--- config.mk ---
export PLATFORM = ihp-sg13g2
export DESIGN_NAME = nibble_sequencer
export DESIGN_NICKNAME = d
export VERILOG_FILES = /design/src/rtl/nibble_sequencer_pkg.sv /design/src/rtl/nibble_decode.sv /design/src/rtl/nibble_sequencer.sv
export SDC_FILE = /design/constraint.sdc
export NUM_CORES = 1
export LEC_CHECK = 0
export BUFFER_PORTS_ARGS = -buffer_cell sg13g2_buf_2
export CAP_MARGIN = 30
export CORE_MARGIN = 35
export CORE_UTILIZATION = 35
export DETAILED_ROUTE_END_ITERATION = 6
export GPL_TIMING_DRIVEN = 0
export HOLD_SLACK_MARGIN = 0.1
export PLACE_DENSITY = 0.62
export SYNTH_ARGS = -nofsm -noshare
export SYNTH_HDL_FRONTEND = slang
export SYNTH_SLANG_ARGS = --single-unit
export TNS_END_PERCENT = 100
--- constraint.sdc ---
create_clock -name clock -period 1.1 [get_ports clock]
set_input_delay 0.22 -clock clock [delete_from_list [all_inputs] [get_ports clock]]
set_output_delay 0.22 -clock clock [all_outputs]
set_load 0.01 [all_outputs]
--- src/rtl/nibble_sequencer_pkg.sv ---
// nibble_sequencer_pkg: opcode, ALU function and phase encodings shared by the sequencer
package nibble_sequencer_pkg;
  typedef enum logic [1:0] {ST_FETCH, ST_EXEC, ST_HALT} state_e;
  localparam logic [3:0] OP_NOP   = 4'h0;
  localparam logic [3:0] OP_LIT   = 4'h1;
  localparam logic [3:0] OP_ADDI  = 4'h2;
  localparam logic [3:0] OP_CMPI  = 4'h3;
  localparam logic [3:0] OP_NANDI = 4'h4;
  localparam logic [3:0] OP_LD    = 4'h5;
  localparam logic [3:0] OP_ST    = 4'h6;
  localparam logic [3:0] OP_ADDM  = 4'h7;
  localparam logic [3:0] OP_JMP   = 4'h8;
  localparam logic [3:0] OP_JC    = 4'h9;
  localparam logic [3:0] OP_JNC   = 4'hA;
  localparam logic [3:0] OP_JZ    = 4'hB;
  localparam logic [3:0] OP_JNZ   = 4'hC;
  localparam logic [3:0] OP_HALT  = 4'hF;
  localparam logic [2:0] ALU_PASSA = 3'b000;
  localparam logic [2:0] ALU_SUB   = 3'b001;
  localparam logic [2:0] ALU_PASSB = 3'b010;
  localparam logic [2:0] ALU_ADD   = 3'b011;
  localparam logic [2:0] ALU_NAND  = 3'b100;
endpackage

--- src/rtl/nibble_decode.sv ---
// nibble_decode: EXEC-phase opcode decode into datapath strobes, ALU function and jump decision
module nibble_decode
  import nibble_sequencer_pkg::*;
(
  input  logic       exec_i,
  input  logic [3:0] op_i,
  input  logic       flag_c_i,
  input  logic       flag_z_i,
  output logic [2:0] alu_f_o,
  output logic       load_acc_o,
  output logic       load_flags_o,
  output logic       oe_imm_o,
  output logic       oe_alu_o,
  output logic       ram_cs_o,
  output logic       ram_we_o,
  output logic       jump_o,
  output logic       jump_taken_o,
  output logic       halt_o
);
  always_comb begin
    alu_f_o      = ALU_PASSA;
    load_acc_o   = 1'b0;
    load_flags_o = 1'b0;
    oe_imm_o     = 1'b0;
    oe_alu_o     = 1'b0;
    ram_cs_o     = 1'b0;
    ram_we_o     = 1'b0;
    jump_o       = 1'b0;
    jump_taken_o = 1'b0;
    halt_o       = 1'b0;
    if (exec_i)
      case (op_i)
        OP_LIT:   begin oe_imm_o = 1'b1; alu_f_o = ALU_PASSB; load_acc_o = 1'b1; load_flags_o = 1'b1; end
        OP_ADDI:  begin oe_imm_o = 1'b1; alu_f_o = ALU_ADD;   load_acc_o = 1'b1; load_flags_o = 1'b1; end
        OP_CMPI:  begin oe_imm_o = 1'b1; alu_f_o = ALU_SUB;   load_flags_o = 1'b1; end
        OP_NANDI: begin oe_imm_o = 1'b1; alu_f_o = ALU_NAND;  load_acc_o = 1'b1; load_flags_o = 1'b1; end
        OP_LD:    begin ram_cs_o = 1'b1; alu_f_o = ALU_PASSB; load_acc_o = 1'b1; load_flags_o = 1'b1; end
        OP_ST:    begin oe_alu_o = 1'b1; ram_cs_o = 1'b1; ram_we_o = 1'b1; end
        OP_ADDM:  begin ram_cs_o = 1'b1; alu_f_o = ALU_ADD;   load_acc_o = 1'b1; load_flags_o = 1'b1; end
        OP_JMP:   begin jump_o = 1'b1; jump_taken_o = 1'b1; end
        OP_JC:    begin jump_o = 1'b1; jump_taken_o = flag_c_i; end
        OP_JNC:   begin jump_o = 1'b1; jump_taken_o = !flag_c_i; end
        OP_JZ:    begin jump_o = 1'b1; jump_taken_o = flag_z_i; end
        OP_JNZ:   begin jump_o = 1'b1; jump_taken_o = !flag_z_i; end
        OP_HALT:  halt_o = 1'b1;
        default:  ;
      endcase
  end
endmodule

--- src/rtl/nibble_sequencer.sv ---
// nibble_sequencer: fetch/exec/halt sequencer owning pc, ir and flags of the 4-bit accumulator CPU
module nibble_sequencer
  import nibble_sequencer_pkg::*;
#(
  parameter int PC_W = 8
) (
  input  logic            clock,
  input  logic            reset,
  input  logic [7:0]      rom_data,
  input  logic            alu_c,
  input  logic            alu_z,
  output logic [PC_W-1:0] pc,
  output logic [2:0]      alu_f,
  output logic            load_acc,
  output logic            load_flags,
  output logic            oe_imm,
  output logic            oe_alu,
  output logic            ram_cs,
  output logic            ram_we,
  output logic [3:0]      ram_addr,
  output logic            flag_c,
  output logic            flag_z,
  output logic            halted
);
  state_e          state_q, state_d;
  logic [PC_W-1:0] pc_q, pc_d, pc_inc;
  logic [7:0]      ir_q, ir_d;
  logic            fc_q, fc_d, fz_q, fz_d;
  logic            jump, jump_taken, halt_op;
  always_ff @(posedge clock or negedge reset) begin
    if (!reset) begin
      state_q <= ST_FETCH;
      pc_q    <= '0;
      ir_q    <= '0;
      fc_q    <= 1'b0;
      fz_q    <= 1'b0;
    end else begin
      state_q <= state_d;
      pc_q    <= pc_d;
      ir_q    <= ir_d;
      fc_q    <= fc_d;
      fz_q    <= fz_d;
    end
  end
  assign pc_inc = pc_q + PC_W'(1);
  // In EXEC a jump's target word sits at the already-incremented pc; not taken skips over it.
  always_comb begin
    state_d = state_q;
    pc_d    = pc_q;
    ir_d    = ir_q;
    fc_d    = fc_q;
    fz_d    = fz_q;
    case (state_q)
      ST_FETCH: begin
        ir_d    = rom_data;
        pc_d    = pc_inc;
        state_d = ST_EXEC;
      end
      ST_EXEC: begin
        state_d = halt_op ? ST_HALT : ST_FETCH;
        pc_d    = !jump ? pc_q : jump_taken ? rom_data[PC_W-1:0] : pc_inc;
        fc_d    = load_flags ? alu_c : fc_q;
        fz_d    = load_flags ? alu_z : fz_q;
      end
      default: ;
    endcase
  end
  nibble_decode u_decode (
    .exec_i       (state_q == ST_EXEC),
    .op_i         (ir_q[7:4]),
    .flag_c_i     (fc_q),
    .flag_z_i     (fz_q),
    .alu_f_o      (alu_f),
    .load_acc_o   (load_acc),
    .load_flags_o (load_flags),
    .oe_imm_o     (oe_imm),
    .oe_alu_o     (oe_alu),
    .ram_cs_o     (ram_cs),
    .ram_we_o     (ram_we),
    .jump_o       (jump),
    .jump_taken_o (jump_taken),
    .halt_o       (halt_op)
  );
  assign pc       = pc_q;
  assign ram_addr = ir_q[3:0];
  assign flag_c   = fc_q;
  assign flag_z   = fz_q;
  assign halted   = state_q == ST_HALT;
  bus_exclusive: assert property (@(posedge clock) disable iff (!reset)
    $onehot0({oe_imm, oe_alu, ram_cs && !ram_we}) && (!ram_we || ram_cs));
endmodule

Word-level counts from Yosys, hierarchy flattened
Cells that the tools add are included.
{"block": "word_totals", "regBits": 20, "in_bits": 12, "output_inout_bits": 24, "word_cells": 58}
{"block": "classes", "add_sub_neg": 1, "n_eq_ne": 16, "muxes": 23, "n_reduce_logical": 13}
{"operator": "4-bit equality test, second input constant", "n": 6}
{"operator": "4-bit by 3-bit equality test with 1-bit output, second input constant", "n": 4}
{"operator": "8-bit 2-to-1 mux", "n": 2}
{"operator": "8-bit one-hot mux with 2 select lines", "n": 1}
{"operator": "1-bit 2-to-1 mux", "n": 15}
{"operator": "3-bit one-hot mux with 4 select lines", "n": 1}
{"operator": "5-bit OR reduction", "n": 2}
{"operator": "8-bit by 1-bit adder with 8-bit output, second input constant", "n": 1}
{"operator": "4-bit by 2-bit equality test with 1-bit output, second input constant", "n": 2}
{"operator": "6-bit OR reduction", "n": 1}
{"operator": "1-bit one-hot mux with 5 select lines", "n": 1}
{"operator": "4-bit by 1-bit equality test with 1-bit output, second input constant", "n": 1}
{"operator": "2-bit one-hot mux with 2 select lines", "n": 1}
{"operator": "2-bit AND reduction", "n": 2}
{"operator": "2-bit OR reduction", "n": 2}
{"operator": "4-bit OR reduction", "n": 1}
{"operator": "3-bit 2-to-1 mux", "n": 1}
{"operator": "3-bit OR reduction", "n": 1}
{"operator": "2-bit by 1-bit equality test with 1-bit output, second input constant", "n": 1}
{"operator": "2-bit equality test, second input constant", "n": 1}
{"operator": "1-bit zero test", "n": 2}
{"operator": "2-bit zero test", "n": 1}
{"operator": "2-bit 2-to-1 mux", "n": 1}
{"operator": "2-bit != test, second input constant", "n": 1}
{"operator": "2-bit nonzero test", "n": 1}

Depth between registers and ports, before layout
Gate-level depths: netlist of run 1.
{"block": "logic_depth", "word_depth": 6, "ltp_mapped": 7, "depth_no_buf": 5}

Modules after synthesis
Synthesis of run 1 repeated with hierarchy kept, for this count alone.
{"block": "hier_totals", "hier_cells": 137, "area_unflattened_um2": 2169.8}
{"module": "nibble_sequencer", "instances": 1, "cells_per_inst": 101, "area_each_um2": 1828.7, "seq_area_each_um2": 979.8}
{"module": "nibble_decode", "instances": 1, "cells_per_inst": 36, "area_each_um2": 341.1, "seq_area_each_um2": 0.0}

Worst setup path before layout of run 1
OpenSTA, ideal clock, no wires.
{"block": "synth_path", "path_kind": "register -> output", "start": "reg state_q[0]", "end": "out ram_we", "t_arrival_ns": 0.927, "t_required_ns": 0.880, "setup_slack_ns": -0.047, "stages_incl_launch_ff": 6, "path_buffers": 1, "cell_sequence": "dfrbpq_1 nor2b_1 nand2b_1 or2_1 nor3_1 buf_1"}
{"block": "synth_between", "elab_chain_cells": 2}
{"element": "start: declaration", "line": "nibble_sequencer.sv:25", "text": "state_e state_q, state_d;"}
{"element": "start signal: assignment", "line": "nibble_sequencer.sv:38", "text": "state_q <= state_d;"}
{"element": "2-bit by 1-bit equality test with 1-bit output", "line": "nibble_sequencer.sv:69", "text": ".exec_i (state_q == ST_EXEC),"}
{"element": "1-bit 2-to-1 mux"}
{"element": "end: declaration", "line": "nibble_sequencer.sv:19", "text": "output logic ram_we,"}
No other way between the ends.

Final worst setup path of run 1
{"block": "layout_path", "start": "reg state_q[0]", "end": "out ram_we"}
{"block": "layout_between", "elab_chain_cells": 2}
{"element": "2-bit by 1-bit equality test with 1-bit output", "line": "nibble_sequencer.sv:69"}
{"element": "1-bit 2-to-1 mux", "line": "nibble_decode.sv:31", "text": "if (exec_i)"}
No other way between the ends.

==> results of run 1 <==
[repair_timing]
| item | in CTS | in global routing |
|---|---|---|
| setup buffers | 21 | 2 |
| endpoints found under the setup margin | 19 | 17 |
| hold endpoints to repair | 0 | 0 |
| pin swaps | 14 | 6 |
| resized for setup | 30 | 6 |
[final cells by class]
class	count	share of cell area, %
timing repair buffer	65	23.1
inverter	18	3.68
clock buffer	5	2.54
sequential	20	34.5
buffer	8	3.17
multi-input combinational	79	33.0
[where the power goes]
part / total [mW] / switching (mW) / internal, mW
clock: 0.322 / 0.155 / 0.167
sequential: 1.70 / 0.207 / 1.49
combinational: 1.91 / 0.874 / 1.04
total: 3.94 / 1.24 / 2.70
[per-stage QoR]
step | setup WS [ps] | power [mW] | setup TNS, ps | hold slack [ps]
5_1_grt | -157 | 4.18 | -1870 | 190
6_report | -77.1 | 3.94 | -605 | 198
3_5_place_dp | -511 | 3.32 | -3460 | 292
3_3_place_gp | -97.8 | 3.24 | -483 | 288
4_1_cts | -76.2 | 3.92 | -326 | 193
2_1_floorplan | 21.9 | 2.76 | 0 | 296
[registers in the layout, indices dropped and copies added (netlist names)]
register  flops
pc            8
state_q       2
flag_c        1
flag_z        1
ir_q          8
[metal layers]
metal / global-route usage, % / up-vias / wire (µm)
Metal3: 5.27 / 43 / 2310
Metal5: 0 / - / 0
Metal4: 0 / 0 / 275
Metal1: - / 575 / -
Metal2: 8.22 / 478 / 2880
[synth_stat cells (all sizes together)]
cell type / n
nand2: 4
and2: 6
o21ai: 13
and4: 2
mux2: 14
xor2: 1
nor2b: 4
a21oi: 5
nand2b: 1
xnor2: 3
nor2: 11
buf: 10
a22oi: 8
nand3: 1
and3: 1
or2: 2
a21o: 1
nor3: 1
nand4: 1
dfrbpq: 20
inv: 18
[cells by family (layout without fill, tap and decap cells)]
| family | Yosys count | in the layout | synth area share, % |
|---|---|---|---|
| buf+inv | 28 | 96 | 12.1 |
| flops | 20 | 20 | 45.8 |
| compound gates | 27 | 27 | 12.8 |
| mux | 14 | 14 | 12.3 |
| xor+xnor | 4 | 4 | 2.71 |
| simple gates | 34 | 34 | 14.3 |
[worst register-to-register path, stage by stage, from the launching register on]
cell and delay [ps]:
dfrbpq_2 190, nor2b_2 120, buf_1 80, buf_2 80, nand2_2 50, a21oi_2 120, buf_8 110, buf_16 70
mux2_1 150, a22oi_1 70
[worst paths after layout]
| kind | from | endpoint | slack, ps | depth (start not counted) |
|---|---|---|---|---|
| min in group asynchronous | reset | pc[4] | 360 | 2 |
| max | state_q[0] | ram_we | -80 | 6 |
| max reg2reg | state_q[0] | pc[4] | -70 | 9 |
| min reg2reg | pc[7] | pc[7] | 320 | 2 |
| max in group asynchronous | reset | flag_z | 600 | 2 |
| min | rom_data[4] | ir_q[4] | 200 | 3 |
[placed cells by master, fill, tap and decap left out, types with 6 or more instances in the layout]
cell type / Yosys / routed
dfrbpq_1: 20 / 16
buf_4: 0 / 7
inv_1: 17 / 16
a22oi_1: 8 / 8
buf_8: 3 / 6
o21ai_1: 13 / 13
buf_1: 6 / 24
nor2_1: 11 / 6
mux2_1: 9 / 9
buf_2: 0 / 40
==> impl_metrics.csv, run 1 <==
group,metric,value,unit
floorplanning,core,0.00558,mm²
yosys,ys_types,29,
layout,stdcell_count,195,
worst_setup_path,path_buf_inv,2,
placed_design,place_area,0.00251,mm²
routing,drt-total-wl,5470,µm
grt,grt_usage,3.30,%
layout,regArea,987,µm²
worst_setup_path,path_cells,"nor2b_2, nand2b_1, or2_1, nor3_2, buf_1, buf_2",
floorplanning,ios,36,
routing,antenna_left,0,
layout,antenna_cells,0,
sta,rsz0062_at_grt,"true",
yosys,ys_seq_area_share,45.8,%
floorplanning,rows,19,
floorplanning,start_util,38.3,%
yosys,syn_inst,127,
clock_network,cts_sinks,20,
yosys,syn_area,0.00214,mm²
worst_setup_path,cpMaxStageDelayCell,"dfrbpq_2",
routing,drtPass1Iterations,4,
layout,layout-drive-gt1-share,41.0,%
yosys,yosysWarningCount,1,
clock_network,clk_pin_slew,40,ps
layout,nets,209,
worst_setup_path,cp_max_fo,3,
clock_network,htree_levels,2,
floorplanning,die_y,148,µm
sta,final_max_slew_viol_count,0,
sta,drv_fanout,0,
placed_design,port_buffers,35,
routing,via_per_inst,5.62,
yosys,synth_seq_cells,20,
clock_network,ctsHoldBuffers,0,
worst_setup_path,path_delay_family,"simple AND/OR/NAND/NOR gates",
clock_network,worstSkewPairLatency,190,ps
clock_network,cts_tree,"done",
layout,areaGrowthSynthToFinish,33.8,%
yosys,yosysTopAreaCell,"dfrbpq_1",
worst_setup_path,critPathKind,"reg -> out",
yosys,syn_area_per_cell,16.8,µm²
sta,setup_viol_count_final,17,
hold_path,worst_hold_path_type,"in -> reg",
grt,grt_pass1_vias,1127,
floorplanning,fp.dieArea,0.0220,mm²
sta,fin_worst_skew,2.92,ps
yosys,synth_area_leaders,"dfrbpq_1, mux2_1, o21ai_1",
layout,fillers,340,
routing,drcViolationCount,0,
layout,design_area,0.00286,mm²
routing,vias,1096,
grt,grt_pass1_wl,7940,µm
yosys,syn_nets,139,
worst_setup_path,worst_setup_path_start_kind,"flop",
grt,grt_max_degree,9,
layout,multiInputGateArea,943,µm²
power,leakagePower,187,nW
power,power.density,1380,mW/mm²
power,ir_drop,16.4,mV
worst_setup_path,critPathMaxStageDelay,190,ps
worst_setup_path,cp.arrival,960,ps
placed_design,dp_cells,169,
worst_setup_path,cp-end-kind,"output pin",
grt,antenna_found_initial,0,
status,status,"complete, but fails checks",
sta,relSlewSlack,90.7,%
worst_setup_path,required,880,ps
clock_network,numCtsBuffers,5,
sta,max_freq,850,MHz
status,violations,"negative setup slack",
sta,finalCritPeriodShare,107,%
sta,hold_viol_final,0,
floorplanning,tap_cells,0,
floorplanning,die_w,148,µm
yosys,netlist.area_leader.share,45.8,%
placed_design,gp_congestion,0.525,
grt,grt_overflow,0,
layout,final_core_util,51.2,%
run,maxCapViolations,0,
routing,drt_iter0_markers,88,
sta,period_minus_slack,1180,ps
sta,fin_ws,-77.1,ps
routing,wire_per_inst,28.0,µm
sta,worst_pin_slew,234,ps
clock_network,clockBufferDepth,2,
clock_network,cts_root_buf,"buf_4",
placed_design,hpwl,4040,µm
Power figures use the tool's default switching activity.
==> run 2: changes to the inputs <==
- REMOVE_ABC_BUFFERS: not set -> 1
==> run 2 against run 1 <==
Effect of this change: the flow still finishes with violations (negative setup slack); design area decreased by 8.1%; non-clock buffer count decreased by 17; global-route usage decreased by 0.23 points; register-to-register slack improved by 70 ps; sequential share of layout area increased by 3.1 points; clock power increased by 2%; first-iteration DRC count decreased by 47%; critical path type unchanged; largest cell class unchanged; largest power group is now registers.
==> impl_metrics.csv, run 2 (synthesis results as in run 1) <==
group,metric,value,unit
grt,grt_max_degree,9,
clock_network,clockBufferDepth,2,
sta,period_minus_slack,1150,ps
worst_setup_path,cp_max_fo,3,
worst_setup_path,path_buf_inv,1,
layout,nets,192,
clock_network,clk_pin_slew,40,ps
clock_network,numCtsBuffers,5,
routing,wl_metal4,32,µm
sta,fin_ws,-47.1,ps
clock_network,worstSkewPairLatency,190,ps
power,leakagePower,201,nW
run,maxCapViolations,0,
sta,finalHoldWorstSlack,207,ps
placed_design,dp_cells,161,
routing,wire_per_inst,28.3,µm
floorplanning,fp.dieArea,0.0220,mm²
grt,grt_pass1_wl,7350,µm
floorplanning,ios,36,
worst_setup_path,cpMaxStageDelayCell,"dfrbpq_2",
sta,finalCritPeriodShare,104,%
worst_setup_path,cp.arrival,930,ps
sta,drv_fanout,0,
routing,drt_iter0_markers,47,
power,power.density,1380,mW/mm²
routing,highest_layer,"Metal4",
floorplanning,die_w,148,µm
worst_setup_path,cp-end-kind,"output pin",
placed_design,preCtsSetupSlack,-433,ps
routing,drtPass1Iterations,4,
sta,worst_pin_slew,252,ps
floorplanning,core,0.00558,mm²
routing,via_per_inst,5.59,
floorplanning,tap_cells,0,
routing,metal2_length,2870,µm
sta,rsz0062_at_grt,"true",
placed_design,port_buffers,35,
grt,grt_pass1_vias,1055,
floorplanning,die_y,148,µm
sta,hold_viol_final,0,
status,status,"complete, but fails checks",
grt,grt_usage,3.07,%
layout,fillers,332,
hold_path,worst_hold_path_type,"in -> reg",
layout,layout_commonest_cell,"buf_2",
worst_setup_path,path_cells,"nor2b_2, nand2b_1, or2_1, nor3_2, buf_2",
sta,final_max_slew_viol_count,0,
worst_setup_path,required,880,ps
routing,wl_metal3,2130,µm
routing,antenna_left,0,
status,violations,"negative setup slack",
sta,max_freq,872,MHz
placed_design,gp_congestion,0.498,
sta,relSlewSlack,90.0,%
worst_setup_path,critPathMaxStageDelay,190,ps
power,total_power,3.64,mW
routing,drt-total-wl,5030,µm
worst_setup_path,worst_setup_path_start_kind,"flop",
grt,antenna_found_initial,0,
clock_network,cts_tree,"done",
layout,final_cell_mix,"buf_2, inv_1, dfrbpq_1, o21ai_1, buf_1",
worst_setup_path,path_delay_family,"simple AND/OR/NAND/NOR gates",
floorplanning,rows,19,
worst_setup_path,critPathKind,"reg -> out",
sta,fin_worst_skew,3.61,ps
grt,grt_overflow,0,
clock_network,cts_sinks,20,
layout,layout-drive-gt1-share,41.0,%
routing,drcViolationCount,0,
layout,antenna_cells,0,
placed_design,hpwl,3870,µm
layout,areaGrowthSynthToFinish,23.0,%
power,ir_drop,8.11,mV
clock_network,htree_levels,2,
floorplanning,start_util,38.3,%
clock_network,cts_root_buf,"buf_4",
clock_network,ctsHoldBuffers,0,
sta,setup_viol_count_final,7,
routing,vias,995,
layout,stdcell_count,178,
-- run 2: repair_timing --
item,4_1_cts,5_1_grt
endpoints found under the setup margin,19,21
pin swaps,5,2
resized for setup,24,2
setup buffers,14,1
-- run 2: final timing paths --
check | cells after the start | start | slack (ps) | to
max reg2reg | 7 | ir_q[4] | 0 | pc[7]
min reg2reg | 2 | pc[3] | 300 | pc[3]
min | 3 | rom_data[5] | 210 | ir_q[5]
min in group asynchronous | 2 | reset | 380 | pc[0]
max | 5 | state_q[0] | -50 | ram_we
max in group asynchronous | 3 | reset | 400 | ir_q[2]
-- run 2: report_power, final --
group | internal, mW | total [mW] | switching (mW)
Clock | 0.167 | 0.328 | 0.160
Sequential | 1.50 | 1.69 | 0.198
Combinational | 0.846 | 1.62 | 0.775
Total | 2.51 | 3.64 | 1.13
-- run 2: area by class of cell --
class	instances	area, µm²	share of cell area, %
clock buffer	5	72.6	2.76
sequential	20	989	37.6
inverter	18	99.8	3.79
multi-input combinational	79	934	35.5
timing repair buffer	56	535	20.3
-- run 2: worst reg2reg max path, delay by kind of cell, from the launching register on --
family	cells	stage delay, ps
multiplexers	1	170
AND/OR/NAND/NOR	1	100
AO/OA/AOI/OAI	3	290
buffers and inverters	2	200
flip-flops	1	200
-- run 2: stage by stage --
| stage | util, % | setup TNS, ps | area [µm²] |
|---|---|---|---|
| after global placement | 41.1 | -1530 | 2300 |
| after detailed placement | 42.3 | -3280 | 2360 |
| after floorplan | - | -155 | 1980 |
| after global routing | 47.1 | -974 | 2630 |
| after CTS | 47.0 | -81.2 | 2630 |
| final | 47.1 | -165 | 2630 |
-- run 2: metal layers --
| layer | GRT usage (%) | up-vias |
|---|---|---|
| Metal5 | 0 | - |
| Metal4 | 0 | 0 |
| Metal3 | 4.80 | 10 |
| Metal2 | 7.77 | 448 |
| Metal1 | - | 537 |
==> run 3: changes to the inputs <==
- CORE_ASPECT_RATIO: not set -> 0.8
- PLACE_DENSITY: 0.62 -> 0.6
- REMOVE_ABC_BUFFERS: 1 -> not set
- clock period: 1.1 -> 1.4 ns (I/O delays scaled with it)
==> run 3 against run 2 <==
Effect of this change: the flow now finishes without violations; clock-buffer cell count stayed put; non-clock buffer count is 1 lower; flip-flop and latch count stayed put; first-iteration DRC count increased by 28%; setup slack gained 110 ps; via count down 0.90%.
==> impl_metrics.csv, run 3 (synthesis results as in run 1) <==
group,metric,value,unit
status,status,"finished clean",
clock_network,cts_root_buf,"buf_4",
floorplanning,rows,17,
sta,hold_viol_final,0,
worst_setup_path,worst_setup_path_start_kind,"flop",
placed_design,place_area,0.00251,mm²
sta,tns,0,ps
clock_network,numCtsBuffers,5,
clock_network,cts_tree,"done",
sta,final_max_slew_viol_count,0,
floorplanning,core,0.00561,mm²
clock_network,cts_sinks,20,
grt,grt_usage,3.03,%
layout,final_cell_mix,"buf_2, dfrbpq_1, inv_1, o21ai_1, buf_1",
hold_path,hp-start,"rom_data[5]",
worst_setup_path,path_cells,"nor2b_2, nand2b_1, or2_1, nor3_2, buf_1, buf_2",
placed_design,hpwl,3970,µm
sta,drv_fanout,0,
sta,max_freq,750,MHz
layout,design_area,0.00263,mm²
clock_network,clk_pin_slew,40,ps
placed_design,gp_congestion,0.487,
layout,nets,191,
sta,relSlewSlack,90.2,%
worst_setup_path,reg2reg_slack,80,ps
power,ir_drop,3.90,mV
routing,antenna_left,0,
grt,grt_pass1_vias,1039,
grt,grt_max_degree,9,
run,maxCapViolations,0,
routing,drtPass1Iterations,4,
hold_path,worst_hold_path_type,"in -> reg",
floorplanning,tap_cells,0,
floorplanning,die_w,157,µm
layout,areaGrowthSynthToFinish,23.1,%
power,total_power,2.87,mW
layout,layout-drive-gt1-share,35.6,%
floorplanning,start_util,38.1,%
grt,grt_pass1_wl,7120,µm
floorplanning,fp.dieArea,0.0220,mm²
worst_setup_path,required,1120,ps
floorplanning,die_y,140,µm
grt,grt_overflow,0,
clock_network,clockBufferDepth,2,
clock_network,htree_levels,2,
layout,antenna_cells,0,
sta,worst_pin_slew,245,ps
clock_network,worstSkewPairLatency,190,ps
worst_setup_path,cp.arrival,1050,ps
routing,wire_per_inst,27.3,µm
routing,vias,986,
sta,setup_viol_count_final,0,
worst_setup_path,timing.rr.start,"ir_q[4]",
grt,antenna_found_initial,0,
routing,via_per_inst,5.57,
routing,drt_iter0_markers,60,
floorplanning,ios,36,
power,power.density,1090,mW/mm²
worst_setup_path,cp_max_fo,5,
worst_setup_path,cp-end-kind,"output pin",
layout,final_core_util,46.9,%
worst_setup_path,critPathMaxStageDelay,220,ps
layout,layout_commonest_cell,"buf_2",
worst_setup_path,cpMaxStageDelayCell,"dfrbpq_2",
sta,fin_worst_skew,4.46,ps
layout,fillers,342,
routing,drt-total-wl,4830,µm
sta,period_minus_slack,1330,ps
power,leakagePower,201,nW
sta,finalCritPeriodShare,95.2,%
placed_design,port_buffers,35,
sta,rsz0062_at_grt,"true",
worst_setup_path,critPathKind,"reg -> out",
worst_setup_path,crit_start,"state_q[0]",
routing,drcViolationCount,0,
run 3: changes by cell type in the layout (fill, tap and decap cells not counted):
cell / change
dfrbpq_2: -4
buf_2: -2
buf_16: +1
dfrbpq_1: +4
nor2_1: +5
nor2_2: -5
run 3: path summary, 6_finish.rpt:
kind / endpoint / depth (start not counted)
setup / recovery: ram_we / 6
hold / removal: ir_q[5] / 3
setup reg to reg: pc[6] / 9
hold reg to reg: pc[7] / 2
max in group asynchronous: ir_q[2] / 3
min in group asynchronous: pc[4] / 2
run 3: critical path: cells and delay by family (launching register included):
| family | cells | cell delay [ps] |
|---|---|---|
| buffers and inverters | 2 | 180 |
| AND/OR/NAND/NOR | 4 | 470 |
| flip-flops | 1 | 220 |
run 3: what timing repair did:
| action | in CTS | in global routing |
|---|---|---|
| endpoints found under the setup margin | 11 | 7 |
| setup buffers | 3 | 0 |
| resized for setup | 4 | 5 |
| hold endpoints to repair | 0 | 0 |
| pin swaps | 1 | 1 |
| hold buffers | 0 | 0 |
run 3: area by class of cell:
| type | count | area (µm²) | share of cell area [%] |
|---|---|---|---|
| clock buffers | 5 | 72.6 | 2.76 |
| inverters | 18 | 99.8 | 3.79 |
| multi-input cells | 79 | 916 | 34.8 |
| repair buffers | 45 | 403 | 15.3 |
| plain buffers | 10 | 160 | 6.06 |
| flip-flops and latches | 20 | 982 | 37.3 |
run 3: through the flow:
stage	instances	hold slack [ps]	worst slack, ps
CTS	177	255	32.4
floorplan	127	296	193
detailed placement	169	287	-212
finish	177	258	66.9
global route	177	256	-4.70
global placement	162	285	105
run 3: report_power, final:
part | internal (mW) | switching (mW) | total (mW)
logic | 0.700 | 0.599 | 1.30
registers | 1.16 | 0.154 | 1.32
clock network | 0.131 | 0.119 | 0.251
run 3: layer usage:
metal	track usage, %	vias to the layer above	wire length, µm
Metal5	0	-	0
Metal4	0	0	55
Metal3	4.53	11	1900
Metal2	7.93	436	2880
Metal1	-	539	-
